[config.mk]
export PLATFORM = ihp-sg13g2
export DESIGN_NAME = pong_vel_sched
export DESIGN_NICKNAME = d
export VERILOG_FILES = /design/src/rtl/pong_vel_sched.sv
export SDC_FILE = /design/constraint.sdc
export NUM_CORES = 1
export LEC_CHECK = 0
export ABC_AREA = 1
export BUFFER_PORTS_ARGS = -buffer_cell sg13g2_buf_2
export CAP_MARGIN = 20
export CELL_PAD_IN_SITES_DETAIL_PLACEMENT = 0
export CELL_PAD_IN_SITES_GLOBAL_PLACEMENT = 2
export CORE_UTILIZATION = 40
export DETAILED_ROUTE_END_ITERATION = 6
export HOLD_SLACK_MARGIN = 0.12
export PLACE_DENSITY_LB_ADDON = 0.1
export SLEW_MARGIN = 20
export SYNTH_ARGS = -nofsm -noshare
export SYNTH_HDL_FRONTEND = slang
export SYNTH_SLANG_ARGS = --single-unit
[constraint.sdc]
create_clock -name clk -period 2.3 [get_ports clk]
set_input_delay 0.345 -clock clk [delete_from_list [all_inputs] [get_ports clk]]
set_output_delay 0.345 -clock clk [all_outputs]
set_load 0.01 [all_outputs]
[src/rtl/pong_vel_sched.sv]
// ============================================================================
// pong_vel_sched : serve/rally FSM and dy table producing registered (vx, vy)
// Rev 1.0
// ============================================================================
`default_nettype none

module pong_vel_sched #(
  parameter int SERVE_TICKS    = 60,
  parameter int HITS_PER_LEVEL = 4
) (
  input  logic              clk,
  input  logic              rst,
  input  logic              tick,
  input  logic              serve_req,
  input  logic              hit_l,
  input  logic              hit_r,
  input  logic              wall,
  input  logic              miss_l,
  input  logic              miss_r,
  output logic signed [2:0] vx,
  output logic signed [2:0] vy,
  output logic              moving,
  output logic              point_l,
  output logic              point_r
);

  localparam logic [7:0] C_SERVE_TICKS = 8'(SERVE_TICKS);
  localparam logic [3:0] C_HPL         = 4'(HITS_PER_LEVEL);

  typedef enum logic [1:0] {
    ST_IDLE  = 2'd0,
    ST_SERVE = 2'd1,
    ST_PLAY  = 2'd2
  } state_t;

  state_t             state_q;
  logic [7:0]         tick_cnt_q;
  logic [2:0]         idx_q;
  logic [1:0]         speed_q;
  logic [3:0]         hit_cnt_q;
  logic               serve_dir_q;
  logic signed [2:0]  vx_q;
  logic signed [2:0]  vy_q;
  logic               moving_q;
  logic               point_l_q;
  logic               point_r_q;

  logic signed [2:0]  w_rom_dy;
  logic [2:0]         idx_d;
  logic [3:0]         w_hit_inc;
  logic [3:0]         hit_cnt_d;
  logic [1:0]         speed_d;
  logic [7:0]         tick_cnt_d;
  logic               w_serve_done;
  logic signed [2:0]  w_serve_vx;
  logic signed [2:0]  w_hit_spd;
  logic               w_hit_l_ok;
  logic               w_hit_r_ok;

  always_comb begin
    case (idx_q)
      3'd0:    w_rom_dy = 3'sb111;
      3'd1:    w_rom_dy = 3'sb110;
      3'd2:    w_rom_dy = 3'sb101;
      3'd3:    w_rom_dy = 3'sb010;
      3'd4:    w_rom_dy = 3'sb001;
      3'd5:    w_rom_dy = 3'sb010;
      3'd6:    w_rom_dy = 3'sb011;
      default: w_rom_dy = 3'sb000;
    endcase
  end

  // Speed after an accepted hit, so the same-cycle level-up is applied to vx
  always_comb begin
    idx_d     = (idx_q == 3'd6) ? 3'd0 : idx_q + 3'd1;
    w_hit_inc = hit_cnt_q + 4'd1;
    hit_cnt_d = w_hit_inc;
    speed_d   = speed_q;
    if (w_hit_inc == C_HPL) begin
      hit_cnt_d = 4'd0;
      speed_d   = (speed_q == 2'd3) ? 2'd3 : speed_q + 2'd1;
    end
    w_hit_spd    = $signed({1'b0, speed_d});
    w_serve_vx   = serve_dir_q ? -$signed({1'b0, speed_q}) : $signed({1'b0, speed_q});
    tick_cnt_d   = tick_cnt_q + 8'd1;
    w_serve_done = tick && (tick_cnt_d == C_SERVE_TICKS);
    w_hit_l_ok   = hit_l && vx_q[2];
    w_hit_r_ok   = hit_r && !vx_q[2] && (vx_q != 3'sb000);
  end

  always_ff @(posedge clk) begin
    if (!rst) begin
      state_q     <= ST_IDLE;
      tick_cnt_q  <= 8'd0;
      idx_q       <= 3'd0;
      speed_q     <= 2'd1;
      hit_cnt_q   <= 4'd0;
      serve_dir_q <= 1'b0;
      vx_q        <= 3'sb000;
      vy_q        <= 3'sb000;
      moving_q    <= 1'b0;
      point_l_q   <= 1'b0;
      point_r_q   <= 1'b0;
    end else begin
      point_l_q <= 1'b0;
      point_r_q <= 1'b0;
      case (state_q)
        ST_IDLE: begin
          vx_q     <= 3'sb000;
          vy_q     <= 3'sb000;
          moving_q <= 1'b0;
          if (serve_req) begin
            state_q    <= ST_SERVE;
            tick_cnt_q <= 8'd0;
          end
        end
        ST_SERVE: begin
          vx_q     <= 3'sb000;
          vy_q     <= 3'sb000;
          moving_q <= 1'b0;
          if (tick) tick_cnt_q <= tick_cnt_d;
          if (w_serve_done) begin
            state_q  <= ST_PLAY;
            moving_q <= 1'b1;
            vx_q     <= w_serve_vx;
            vy_q     <= w_rom_dy;
            idx_q    <= idx_d;
          end
        end
        ST_PLAY: begin
          moving_q <= 1'b1;
          if (miss_l || miss_r) begin
            point_r_q   <= miss_l;
            point_l_q   <= !miss_l;
            serve_dir_q <= miss_l;
            speed_q     <= 2'd1;
            hit_cnt_q   <= 4'd0;
            vx_q        <= 3'sb000;
            vy_q        <= 3'sb000;
            moving_q    <= 1'b0;
            tick_cnt_q  <= 8'd0;
            state_q     <= ST_SERVE;
          end else if (w_hit_l_ok || w_hit_r_ok) begin
            vx_q      <= w_hit_l_ok ? w_hit_spd : -w_hit_spd;
            vy_q      <= w_rom_dy;
            idx_q     <= idx_d;
            hit_cnt_q <= hit_cnt_d;
            speed_q   <= speed_d;
          end else if (wall) begin
            vy_q <= -vy_q;
          end
        end
        default: state_q <= ST_IDLE;
      endcase
    end
  end

  assign vx      = vx_q;
  assign vy      = vy_q;
  assign moving  = moving_q;
  assign point_l = point_l_q;
  assign point_r = point_r_q;

endmodule

`default_nettype wire

After elaboration in Yosys (flattened, before gate mapping)
Cells that the tools add are included.

word-level totals
  bits in registers = 29
  output and inout port bits = 9
  word-level logic and storage cells = 95

cells by class
  add/sub/neg operators = 7
  equality and inequality tests = 19
  mux-type cells = 35
  reductions and logical operators = 23

operators by type and width
  cell                                                              number
  3-bit 2-to-1 mux                                                  13
  8-bit 2-to-1 mux                                                  3
  8-bit one-hot mux with 3 select lines                             1
  3-bit one-hot mux with 3 select lines                             2
  3-bit one-hot mux with 6 select lines                             1
  2-bit 2-to-1 mux                                                  7
  4-bit 2-to-1 mux                                                  3
  2-bit != test (second input constant)                             6
  3-bit == test (second input constant)                             3
  8-bit by 1-bit adder with 8-bit output (second input constant)    1
  8-bit by 6-bit == test with 1-bit output (second input constant)  1
  2-bit AND reduction                                               4
  4-bit AND reduction                                               2
  3-bit by 2-bit == test with 1-bit output (second input constant)  2
  2-bit negator with 3-bit output                                   2
  2-bit one-hot mux with 3 select lines                             1
  3-bit one-hot mux with 2 select lines                             1
  3-bit AND reduction                                               2
  3-bit nonzero test                                                2
  4-bit by 1-bit adder with 4-bit output (second input constant)    1
  2-bit == test (second input constant)                             2
  4-bit by 3-bit == test with 1-bit output (second input constant)  1
  1-bit logical AND                                                 4
  4-bit != test (second input constant)                             1
  other kinds (14)                                                  18

Depth between registers and ports, before layout
Gate-level depths: netlist of the first run.

  depth after elaboration = 8
  depth in mapped cells = 11
  mapped depth without buffers = 11

Least setup slack after synthesis of the first run
No wires, ideal clock.

  path kind = in2reg
  start = input port miss_l
  end = register vy_q[2] (netlist: vy[2])
  library setup time = 0.123 ns
  arrival = 1.117 ns
  slack = 1.060 ns
  stages on the path = 10
  cells stage by stage = nor2_1 inv_1 nor2_1 inv_2 nor2_1 nor2_1 a21oi_1 inv_1 o21ai_1 a21oi_1

on the way
  word-level cells in the longest chain between the ends = 3

ends and longest elaborated chain
  element                                                                       line  RTL
  start, declared                                                               18    input logic miss_l,
  1-bit logical OR *                                                            132   if (miss_l || miss_r) begin
  3-bit 2-to-1 mux or 4-bit != test (tied branches)                             -
  3-bit one-hot mux with 3 select lines or 2-bit AND reduction (tied branches)  -
  end signal, assigned                                                          126   vy_q <= w_rom_dy;
  end signal, assigned                                                          145   vy_q <= w_rom_dy;
  end signal, assigned                                                          150   vy_q <= -vy_q;
  end, declared                                                                 43    logic signed [2:0] vy_q;

Mark *: on every way between the ends. The rest lies on a longest branch, timed or not.
A chain may end at the register's enable or synchronous reset.

Worst setup path after layout of the first run
  start = register tick_cnt_q[0]
  end = register vy_q[2] (netlist: vy[2])

on the way
  word-level cells in the longest chain between the ends = 5

ends and longest elaborated chain
  element                                   line  RTL
  start, declared                           37    logic [7:0] tick_cnt_q;
  start signal, assigned                    121   if (tick) tick_cnt_q <= tick_cnt_d;
  8-bit by 1-bit adder with 8-bit output    85    tick_cnt_d = tick_cnt_q + 8'd1;
  8-bit by 6-bit == test with 1-bit output  86    w_serve_done = tick && (tick_cnt_d == C_SERVE_TICKS);
  1-bit logical AND                         86
  3-bit 2-to-1 mux                          122   if (w_serve_done) begin
  3-bit one-hot mux with 3 select lines     107   case (state_q)

No other way between the ends.

==> results of run 1 <==
## kinds of logic after synthesis
| logic type | count (synthesis) | share of synthesized area [%] |
|---|---|---|
| buffers and inverters | 35 | 6.71 |
| xor gates and xnor gates | 5 | 2.46 |
| other | 1 | 0.246 |
| AOI/OAI and AO/OA | 53 | 16.9 |
| DFF | 29 | 48.2 |
| and+or+nand+nor | 90 | 25.5 |
## per-layer routing
| metal | GRT usage, % | vias to the layer above |
|---|---|---|
| Metal2 | 13.6 | 617 |
| Metal4 | 0 | 0 |
| Metal3 | 9.04 | 8 |
| Metal1 | - | 818 |
| Metal5 | 0 | - |
## stage by stage
| stage | instance area, um^2 | hold WS, ns | setup WS (ns) | instances | util [%] |
|---|---|---|---|---|---|
| after global placement | 3320 | 0.276 | 0.736 | 260 | 46.7 |
| after global routing | 3470 | 0.241 | 0.652 | 272 | 48.8 |
| after CTS | 3470 | 0.244 | 0.818 | 272 | 48.8 |
| after detailed placement | 3320 | 0.275 | 0.712 | 260 | 46.7 |
| final | 3470 | 0.254 | 0.816 | 272 | 48.8 |
| after floorplan | 3150 | 0.262 | 1.06 | 241 | - |
## flip-flops by register name, summed over array words and instances (netlist names)
name and cells:
tick_cnt_q 8, hit_cnt_q 4, idx_q 3, vx 3, vy 3, speed_q 2
state_q 2, moving 1, point_l 1, point_r 1, serve_dir_q 1
## synth_stat cells, drive strengths merged
cell type  number  area (um^2)
nor2           25          185
a21o            1         12.7
and3            1         12.7
inv            33          183
nor2b           3         27.2
tiehi           1         7.26
a221oi          1         14.5
buf             2         14.5
a22oi           1         10.8
dfrbpq         29         1420
nand4           3         32.7
nand2          25          189
and2            1         9.07
o21ai          12          109
nor3           14          134
nand3          14          127
a21oi          38          350
nand2b          4         36.3
xnor2           5         72.6
## where the power goes
group	total (uW)	switching (uW)	internal, uW
registers	685	2.19	682
clock network	275	128	147
logic	34.6	24.3	10.2
total	994	154	839
## how the worst max path moves through the flow
stage | endpoint | slack [ns] | depth (start not counted)
final | vy[2]$_SDFFE_PN0P_ | 0.82 | 8
after CTS | vy[2]$_SDFFE_PN0P_ | 0.82 | 8
after floorplan | vy[2]$_SDFFE_PN0P_ | 1.06 | 10
after global routing | vy[2]$_SDFFE_PN0P_ | 0.65 | 8
after detailed placement | vy[1]$_SDFFE_PN0P_ | 0.71 | 11
after global placement | vy[1]$_SDFFE_PN0P_ | 0.74 | 11
## final cells by class
| class | instances | share of cell area [%] |
|---|---|---|
| clock inverters | 3 | 0.471 |
| tie cells | 29 | 6.07 |
| repair buffers | 21 | 5.29 |
| clock buffers | 9 | 3.77 |
| inverters | 33 | 5.29 |
| multi-input cells | 148 | 38.1 |
| flip-flops and latches | 29 | 41.0 |
## cells in the final DEF (no fill, tap or decap)
| cell type | count |
|---|---|
| a21oi_1 | 37 |
| inv_1 | 34 |
| dfrbpq_1 | 29 |
| tiehi | 29 |
| nor2_1 | 24 |
| nand2_1 | 23 |
| buf_2 | 17 |
| nand3_1 | 14 |
| nor3_1 | 13 |
| o21ai_1 | 12 |
| buf_4 | 9 |
| xnor2_1 | 5 |
| nand2b_1 | 4 |
| buf_1 | 4 |
| nor2b_1 | 3 |
| nand4_1 | 3 |
| inv_2 | 2 |
| nand2_2 | 2 |
| nor3_2 | 1 |
| a21oi_2 | 1 |
| and2_1 | 1 |
| nor2_2 | 1 |
| and3_1 | 1 |
| a221oi_1 | 1 |
| a21o_1 | 1 |
| a22oi_1 | 1 |
==> metrics, run 1 <==
Final min period 1.48 ns; Syn Inst Count 213; wl on Metal2 2820 um; initial DRC count 45; total die area 14600 um^2; CP Max Fanout 6; Hold Crit Depth 2; PostCTS Resize Cnt 0; cts hold-fix bufs 0; GR Util All Layers 5.54%; Buf/Inv on CP 0; Remaining DRCs 0; Metal4 Wirelength 32 um; YS warnings 1; final hold violations 0; setup tns final 0 ns; Multi-input gate area 1320 um^2; post-synthesis sequential area ratio 48.2%; GPL Wtd Cong 0.485; max-fanout violation count 0; Antenna Nets Post-Route 0; register-to-register setup slack just over 0.8 ns; via count 1443; Metal3 Routed Length 2360 um; RSZ-0062 raised after global routing false; # rows 22; Power Density 287 nW/um^2; die width 121 um; num ports 18; HP Class input port to flip-flop; Final Setup Violations 0; Leak ~0.23 uW; CTS Buf Count 9; Post-CTS Setup Repair Bufs 0; arrival time worst endpoint between 1.5 and 2 ns; worst vdd ir 4.78 mV; Top Metal Used Metal4; total gr overflow 0; WL per Instance around 19 um; Most common cell on crit path nand2_2; clk_skew approximately 0.0039 ns; core footprint ~7100 um^2; Ant. Diodes 0; synth-to-layout area growth 17.6%; outcome complete, no violations; Worst-Margin Slew 0.406 ns; R2R cell count 8; critical path type flip-flop to flip-flop; first-pass GRT wire length 8740 um; FF+latch count, synth 29; TritonCTS clock tree built; H-tree Lvls 3; drt total wl 5210 um; Critical Path Max Stage Delay 0.24 ns; max cap viols 0; post-DP HPWL just over 4000 um; CP endpoint kind flip-flop; Clock transition at path regs 0.04 ns; f_max 674 MHz; synthesized cell area between 2000 and 3000 um^2; initial antenna violation count 0; worst setup path start tick_cnt_q[0]$_SDFFE_PN0P_; Pre-Repair DR Iteration Count 4; vias in the first global route ~1500; Tcrit/Tclk final 64.5%; syn avg cell area about 14 um^2; worst path cell trace nand2_2, nor3_2, nand4_1, a21oi_2, nand3_1, nand2_2, nand2_1, a21oi_1; Cell variety after synth 24; nets 280; Die Ht 121 um; Well Taps 0; clock sink count 29; largest net degree at the start of global routing 9; clock buffer depth 2; Final Slew Violations 0; RR Endpoint vy[2]$_SDFFE_PN0P_; Reg area 1420 um^2; hold path startpoint miss_l; total power between 900 and 1000 uW; vias per inst 5.31; clock tree root buffer cell buf_4; Slew HR between 80% and 90%; crit-path leading delay family simple AND/OR/NAND/NOR gates; share of cells above drive strength 1 12.1%; FILL cells 452; Worst path slowest cell nand3_1; initial core utilization 41.5%; later-pin clock latency in the skew report about 0.23 ns; Reg-to-Reg Start tick_cnt_q[0]$_SDFFE_PN0P_; PortBufs 17; Worst Setup Start Kind flip-flop; WHS Endpoint point_l$_SDFF_PN0_; Worst Path Required 2.40 ns
Power figures use the tool's default switching activity.
==> run 2: changes to the inputs <==
--- a/config.mk
+++ b/config.mk
@@ -10,7 +10,7 @@
 export CAP_MARGIN = 20
 export CELL_PAD_IN_SITES_DETAIL_PLACEMENT = 0
 export CELL_PAD_IN_SITES_GLOBAL_PLACEMENT = 2
-export CORE_UTILIZATION = 40
+export CORE_UTILIZATION = 37
 export DETAILED_ROUTE_END_ITERATION = 6
 export HOLD_SLACK_MARGIN = 0.12
 export PLACE_DENSITY_LB_ADDON = 0.1
==> constraint.sdc (replaced) <==
create_clock -name clk -period 1.4 [get_ports clk]
set_input_delay 0.21 -clock clk [delete_from_list [all_inputs] [get_ports clk]]
set_output_delay 0.21 -clock clk [all_outputs]
set_load 0.01 [all_outputs]
==> run 2 against run 1 <==
Routed wire length rose by 2.4%. Combinational power grew 72%. Maximum frequency is 17% higher. Register-to-register slack got worse by 0.69 ns. Sequential share of layout area down 1.2 points. Cell area up 3.1%. Worst setup slack worse by 0.69 ns. Hold slack worse by 0.079 ns. Clock power increased by 64%. Core utilization shrank 2.5 points.
==> metrics, run 2 (synthesis gave the netlist of run 1 again) <==
Most common cell on crit path nand3_1; CP Max Fanout 4 (-2); internal power 1380 uW (+65%); vias in the first global route 1574 (+2.1%); TritonCTS clock tree built; Pre-Repair DR Iteration Count 4 (unchanged); Metal3 Routed Length 2500 um (+5.7%); Worst-Margin Slew 0.199 ns (-0.207 ns); Final Slew Violations 0 (unchanged); Critical Path Max Stage Delay 0.22 ns (-0.02 ns); Die Ht 124 um (+2.8%); setup tns final 0 ns (unchanged); commonest non-fill, non-tap cell in the layout a21oi_1; H-tree Lvls 3 (unchanged); # rows 23 (+4.5%); via count 1523 (+5.5%); largest net degree at the start of global routing 9 (unchanged); Psw 254 uW (+65%); HP Class input port to flip-flop; WHS 0.174 ns (-0.0793 ns); initial DRC count 65 (+44%); GPL Wtd Cong 0.496 (+2.3%); later-pin clock latency in the skew report 0.22 ns (about the same); Worst path slowest cell dfrbpq_1; Metal4 Wirelength 148 um (+360%); combinational share of power 3.6% (about the same); Well Taps 0 (unchanged); Worst Setup Start Kind flip-flop; post-DP HPWL 4190 um (+4.0%); outcome complete, no violations; first-pass GRT wire length 8600 um (-1.6%); Reg power frac 68.8% (about the same); critical path type flip-flop to flip-flop; Leak 0.265 uW (+13%); max cap viols 0 (unchanged); drt total wl 5340 um (+2.4%); worst path cell trace nand2_2, nor3_2, nand4_1, buf_2, a21oi_2, nand3_1, buf_1, nand3_1, nand2_1, nor2_1; f_max 785 MHz (+17%); num ports 18 (unchanged); clock buffer depth 2 (unchanged); max reg flops 8 (unchanged); clock sink count 29 (unchanged); GR Util All Layers 5.14% (-0.40 points); Ant. Diodes 0 (unchanged); Tcrit/Tclk final 91.0% (+26 points); Finished Cell Area 3570 um^2 (+3.1%); arrival time worst endpoint 1.37 ns (-0.21 ns); largest registers tick_cnt_q (8), hit_cnt_q (4); final hold violations 0 (unchanged); Clock transition at path regs 0.04 ns (about the same); CTS Buf Count 9 (unchanged); max-fanout violation count 0 (unchanged); vias per inst 5.36 (+1.1%); PortBufs 17 (unchanged); most frequent cells in the layout a21oi_1, inv_1, dfrbpq_1, tiehi; wl on Metal2 2700 um (-4.4%); CP endpoint kind flip-flop; Power Density 457 nW/um^2 (+60%); initial core utilization 38.2% (-3.3 points); switch share 15.5% (about the same); initial antenna violation count 0 (unchanged); Largest Register tick_cnt_q; share of cells above drive strength 1 12.7% (+0.54 points); Slew HR 92.1% (+8.2 points); total gr overflow 0 (unchanged); Antenna Nets Post-Route 0 (unchanged); worst vdd ir 2.72 mV (-43%); total die area 15400 um^2 (+5.7%); Clk pwr share 27.6% (about the same); Final min period 1.27 ns (-0.211 ns); Remaining DRCs 0 (unchanged); RSZ-0062 raised after global routing false; clock tree root buffer cell buf_4; die width 124 um (+2.8%); Final Setup Violations 0 (unchanged); synth-to-layout area growth 21.2%; core footprint 7720 um^2 (+8.7%); WL per Instance 18.8 um (-1.9%); Worst Path Required 1.50 ns (-0.90 ns); Cell Area, Placed 3360 um^2 (+1.3%); nets 292 (+4.3%); clk_skew 0.00566 ns (+0.00173 ns)
## run 2: changes by cell type in the layout (fill, tap and decap cells not counted), sizes merged
cell | before | now
dlygate4sd3 | 0 | 1
buf | 30 | 41
## run 2: worst paths after layout
check,start,end,slack [ns],cells after the start
worst max register to register,tick_cnt_q[0]$_SDFFE_PN0P_,idx_q[2]$_SDFFE_PN0P_,0.13,10
worst min-delay path,miss_l,point_r$_SDFF_PN0_,0.17,3
worst min register to register,hit_cnt_q[1]$_SDFFE_PN0P_,hit_cnt_q[1]$_SDFFE_PN0P_,0.28,2
worst max-delay path,tick_cnt_q[0]$_SDFFE_PN0P_,idx_q[2]$_SDFFE_PN0P_,0.13,10
## run 2: worst max-delay path, delay by kind of cell (launching register included)
kind | cells | cell delay [ns]
AND/OR/NAND/NOR | 7 | 0.64
AO/OA/AOI/OAI | 1 | 0.08
flip-flops | 1 | 0.22
buffers and inverters | 2 | 0.22
## run 2: per-stage QoR
step	utilization [%]	setup WS, ns	power [uW]	cells
2_1_floorplan	-	0.221	1170	241
3_3_place_gp	43.6	0.0286	1190	266
3_5_place_dp	43.6	0.0339	1190	266
4_1_cts	45.7	0.0376	1650	279
5_1_grt	46.3	0.00665	1700	284
6_report	46.3	0.127	1640	284
## run 2: layer usage
metal	global-route usage, %	part of all wire (%)
Metal2	12.4	50
Metal5	0	0
Metal3	8.53	47
Metal4	0.152	2.8
## run 2: cell type report
class	instances	area, um^2
Clock buffer	9	131
Clock inverter	3	16.3
Fill cell	507	4150
Inverter	33	183
Multi-Input combinational cell	148	1330
Sequential cell	29	1420
Tie cell	29	210
Timing Repair Buffer	33	281
## run 2: repair_timing
action | CTS | global route
hold buffers | 1 | 0
setup buffers | 0 | 5
hold endpoints to repair | 1 | 0
endpoints found under the setup margin | 0 | 9
gates resized for setup | 0 | 2
## run 2: power groups by stage
stage                     logic, uW  clock network [uW]  registers [uW]
after global routing           69.6                 507            1120
after global placement         57.8                   0            1140
after detailed placement       57.3                   0            1140
final                          59.5                 451            1120
after CTS                      59.1                 469            1120
after floorplan                36.2                   0            1140
==> run 3: changes to the inputs <==
--- a/config.mk
+++ b/config.mk
@@ -5,12 +5,11 @@
 export SDC_FILE = /design/constraint.sdc
 export NUM_CORES = 1
 export LEC_CHECK = 0
-export ABC_AREA = 1
 export BUFFER_PORTS_ARGS = -buffer_cell sg13g2_buf_2
 export CAP_MARGIN = 20
 export CELL_PAD_IN_SITES_DETAIL_PLACEMENT = 0
 export CELL_PAD_IN_SITES_GLOBAL_PLACEMENT = 2
-export CORE_UTILIZATION = 37
+export CORE_UTILIZATION = 38
 export DETAILED_ROUTE_END_ITERATION = 6
 export HOLD_SLACK_MARGIN = 0.12
 export PLACE_DENSITY_LB_ADDON = 0.1
==> run 3 against run 2 <==
Cell count is 6.3% lower. Core utilization is 0.16 points lower. Die area is 0.31% higher. Register-to-register slack better by 0.04 ns. Sequential power hardly changed. Cell area is 0.36% lower.
==> metrics, run 3 <==
outcome complete, no violations; Synth area leader dfrbpq_1; largest registers tick_cnt_q (8), hit_cnt_q (4); Reg-to-Reg Start tick_cnt_q[0]$_SDFFE_PN0P_; YS warnings 1 (unchanged); Tcrit/Tclk final 87.8% (-3.1 points); Cell variety after synth 31 (+29%); # rows 23 (unchanged); setup tns final 0 ns (unchanged); Leak 0.266 uW (+0.50%); via count 1497 (-1.7%); clock tree root buffer cell buf_4; f_max 813 MHz (+3.6%); most common cell in the netlist dfrbpq_1; Yosys top cell area share 46.7% (-1.5 points); Remaining DRCs 0 (unchanged); R2R cell count 7 (-3); register-to-register setup slack 0.17 ns (+0.04 ns); hold path startpoint miss_r; arrival time worst endpoint 1.34 ns (-0.03 ns); clk_skew 0.00468 ns (-0.000977 ns); Antenna Nets Post-Route 0 (unchanged); Commonest cells post-synth dfrbpq_1, nor2_1, a21oi_1, o21ai_1, nand2_1; Worst-Margin Slew 0.232 ns (+0.0327 ns); GPL Wtd Cong 0.441 (-11%); Power Density 463 nW/um^2 (+1.1%); CTS Buf Count 9 (unchanged); max cap viols 0 (unchanged); Clock transition at path regs 0.04 ns (about the same); nets 274 (-6.2%); drt total wl 5610 um (+5.1%); Final Setup Violations 0 (unchanged); share of cells above drive strength 1 12.4% (-0.27 points); RSZ-0062 raised after global routing false; total die area 15500 um^2 (+0.31%); initial core utilization 39.4% (+1.2 points); Hold Crit Depth 2 (-1); largest net degree at the start of global routing 9 (unchanged); Syn Inst Count 206 (-3.3%); Ant. Diodes 0 (unchanged); most frequent cells in the layout dfrbpq_1, tiehi, nor2_1; synth-to-layout area growth 17.1%; initial antenna violation count 0 (unchanged); HP Class input port to flip-flop; Well Taps 0 (unchanged); max-fanout violation count 0 (unchanged); clock sink count 29 (unchanged); RR Endpoint vy[1]$_SDFFE_PN0P_; FF+latch count, synth 29 (unchanged); Post-CTS Setup Repair Bufs 0 (unchanged); vias per inst 5.63 (+4.9%); Final min period 1.23 ns (-0.0440 ns); CP endpoint kind flip-flop; Pre-Repair DR Iteration Count 4 (unchanged); GR Util All Layers 5.37% (+0.23 points); initial DRC count 105 (+62%); TritonCTS clock tree built; synthesized cell area 3040 um^2 (+3.1%); Worst Setup Start Kind flip-flop; later-pin clock latency in the skew report 0.23 ns (about the same); core footprint 7720 um^2 (unchanged); CP Max Fanout 8 (+4); syn avg cell area 14.8 um^2 (+6.6%); Worst Path Required 1.51 ns (about the same); critical path type flip-flop to flip-flop; die width 124 um (+0.15%); WHS Endpoint point_l$_SDFF_PN0_; max reg flops 8 (unchanged); PortBufs 17 (unchanged); post-DP HPWL 4310 um (+2.7%); WL per Instance 21.1 um (+12%); H-tree Lvls 3 (unchanged); num ports 18 (unchanged); Die Ht 124 um (+0.15%); post-synthesis sequential area ratio 46.7% (-1.5 points); cts hold-fix bufs 0 (-1); Slew HR 90.8% (-1.3 points); first-pass GRT wire length 8960 um (+4.1%); Post-synth top flop dfrbpq_1; Largest Register tick_cnt_q; clock buffer depth 2 (unchanged); worst vdd ir 2.95 mV (+8.6%); vias in the first global route 1466 (-6.9%); Final Slew Violations 0 (unchanged); final hold violations 0 (unchanged); WHS 0.174 ns (-0.000837 ns); dominant cells by area after synthesis dfrbpq_1, a21oi_1, nor2_1, o21ai_1, nand2_1; total gr overflow 0 (unchanged); PostCTS Resize Cnt 0 (unchanged)
==> run 3: layout make-up <==
class | count | area (um^2)
sequential | 29 | 1420
inverter | 13 | 70.8
multi-input combinational | 158 | 1500
timing repair buffer | 25 | 214
tie | 29 | 210
clock inverter | 3 | 16.3
clock buffer | 9 | 131
fill | 500 | 4160
==> run 3: layer usage <==
layer / routed length (um) / part of all wire, % / global-route usage (%) / vias to the layer above
Metal1: - / - / - / 831
Metal2: 3210 / 57 / 13.9 / 648
Metal3: 2340 / 42 / 8.30 / 18
Metal4: 60 / 1.1 / 0 / 0
Metal5: 0 / 0 / 0 / -
==> run 3: worst max-delay path by stage <==
stage | from | slack (ns) | to
3_5_place_dp | tick_cnt_q[0]$_SDFFE_PN0P_ | 0.19 | idx_q[2]$_SDFFE_PN0P_
6_report | tick_cnt_q[0]$_SDFFE_PN0P_ | 0.17 | vy[1]$_SDFFE_PN0P_
5_1_grt | tick_cnt_q[0]$_SDFFE_PN0P_ | 0.04 | idx_q[2]$_SDFFE_PN0P_
2_1_floorplan | tick_cnt_q[0]$_SDFFE_PN0P_ | 0.31 | vy[1]$_SDFFE_PN0P_
4_1_cts | tick_cnt_q[0]$_SDFFE_PN0P_ | 0.16 | idx_q[2]$_SDFFE_PN0P_
3_3_place_gp | tick_cnt_q[0]$_SDFFE_PN0P_ | 0.18 | vy[1]$_SDFFE_PN0P_
==> run 3: kinds of logic (layout without fill, tap and decap cells) <==
logic type	count (synthesis)	after routing	synth area share (%)
flip-flops	29	29	46.7
AO/OA/AOI/OAI	58	58	18.8
buffers and inverters	18	50	3.76
multiplexers	2	2	1.19
XOR/XNOR	5	5	2.39
AND/OR/NAND/NOR	93	93	26.9
other	1	29	0.239
==> run 3: stage by stage <==
| step | power [uW] | utilization [%] | instance area (um^2) | setup WS [ns] | instances |
|---|---|---|---|---|---|
| finish | 1650 | 46.1 | 3560 | 0.171 | 266 |
| floorplan | 1180 | - | 3240 | 0.312 | 234 |
| global placement | 1200 | 44.2 | 3410 | 0.181 | 254 |
| global route | 1720 | 46.1 | 3560 | 0.0431 | 266 |
| CTS | 1670 | 46.1 | 3560 | 0.160 | 266 |
| detailed placement | 1200 | 44.2 | 3410 | 0.185 | 254 |
==> run 3: power by group <==
group / internal (uW) / total, uW / switching [uW]
Clock: 241 / 457 / 216
Sequential: 1120 / 1120 / 3.25
Combinational: 23.0 / 68.4 / 45.4
Total: 1380 / 1650 / 264
==> run 3: critical path: stages, from the launching register on <==
cell      delay, ns
dfrbpq_1       0.23
nand3_1        0.16
nor4_2         0.23
a22oi_1        0.09
buf_1          0.15
nand2b_1       0.11
nand3_1        0.05
nor2b_1        0.09
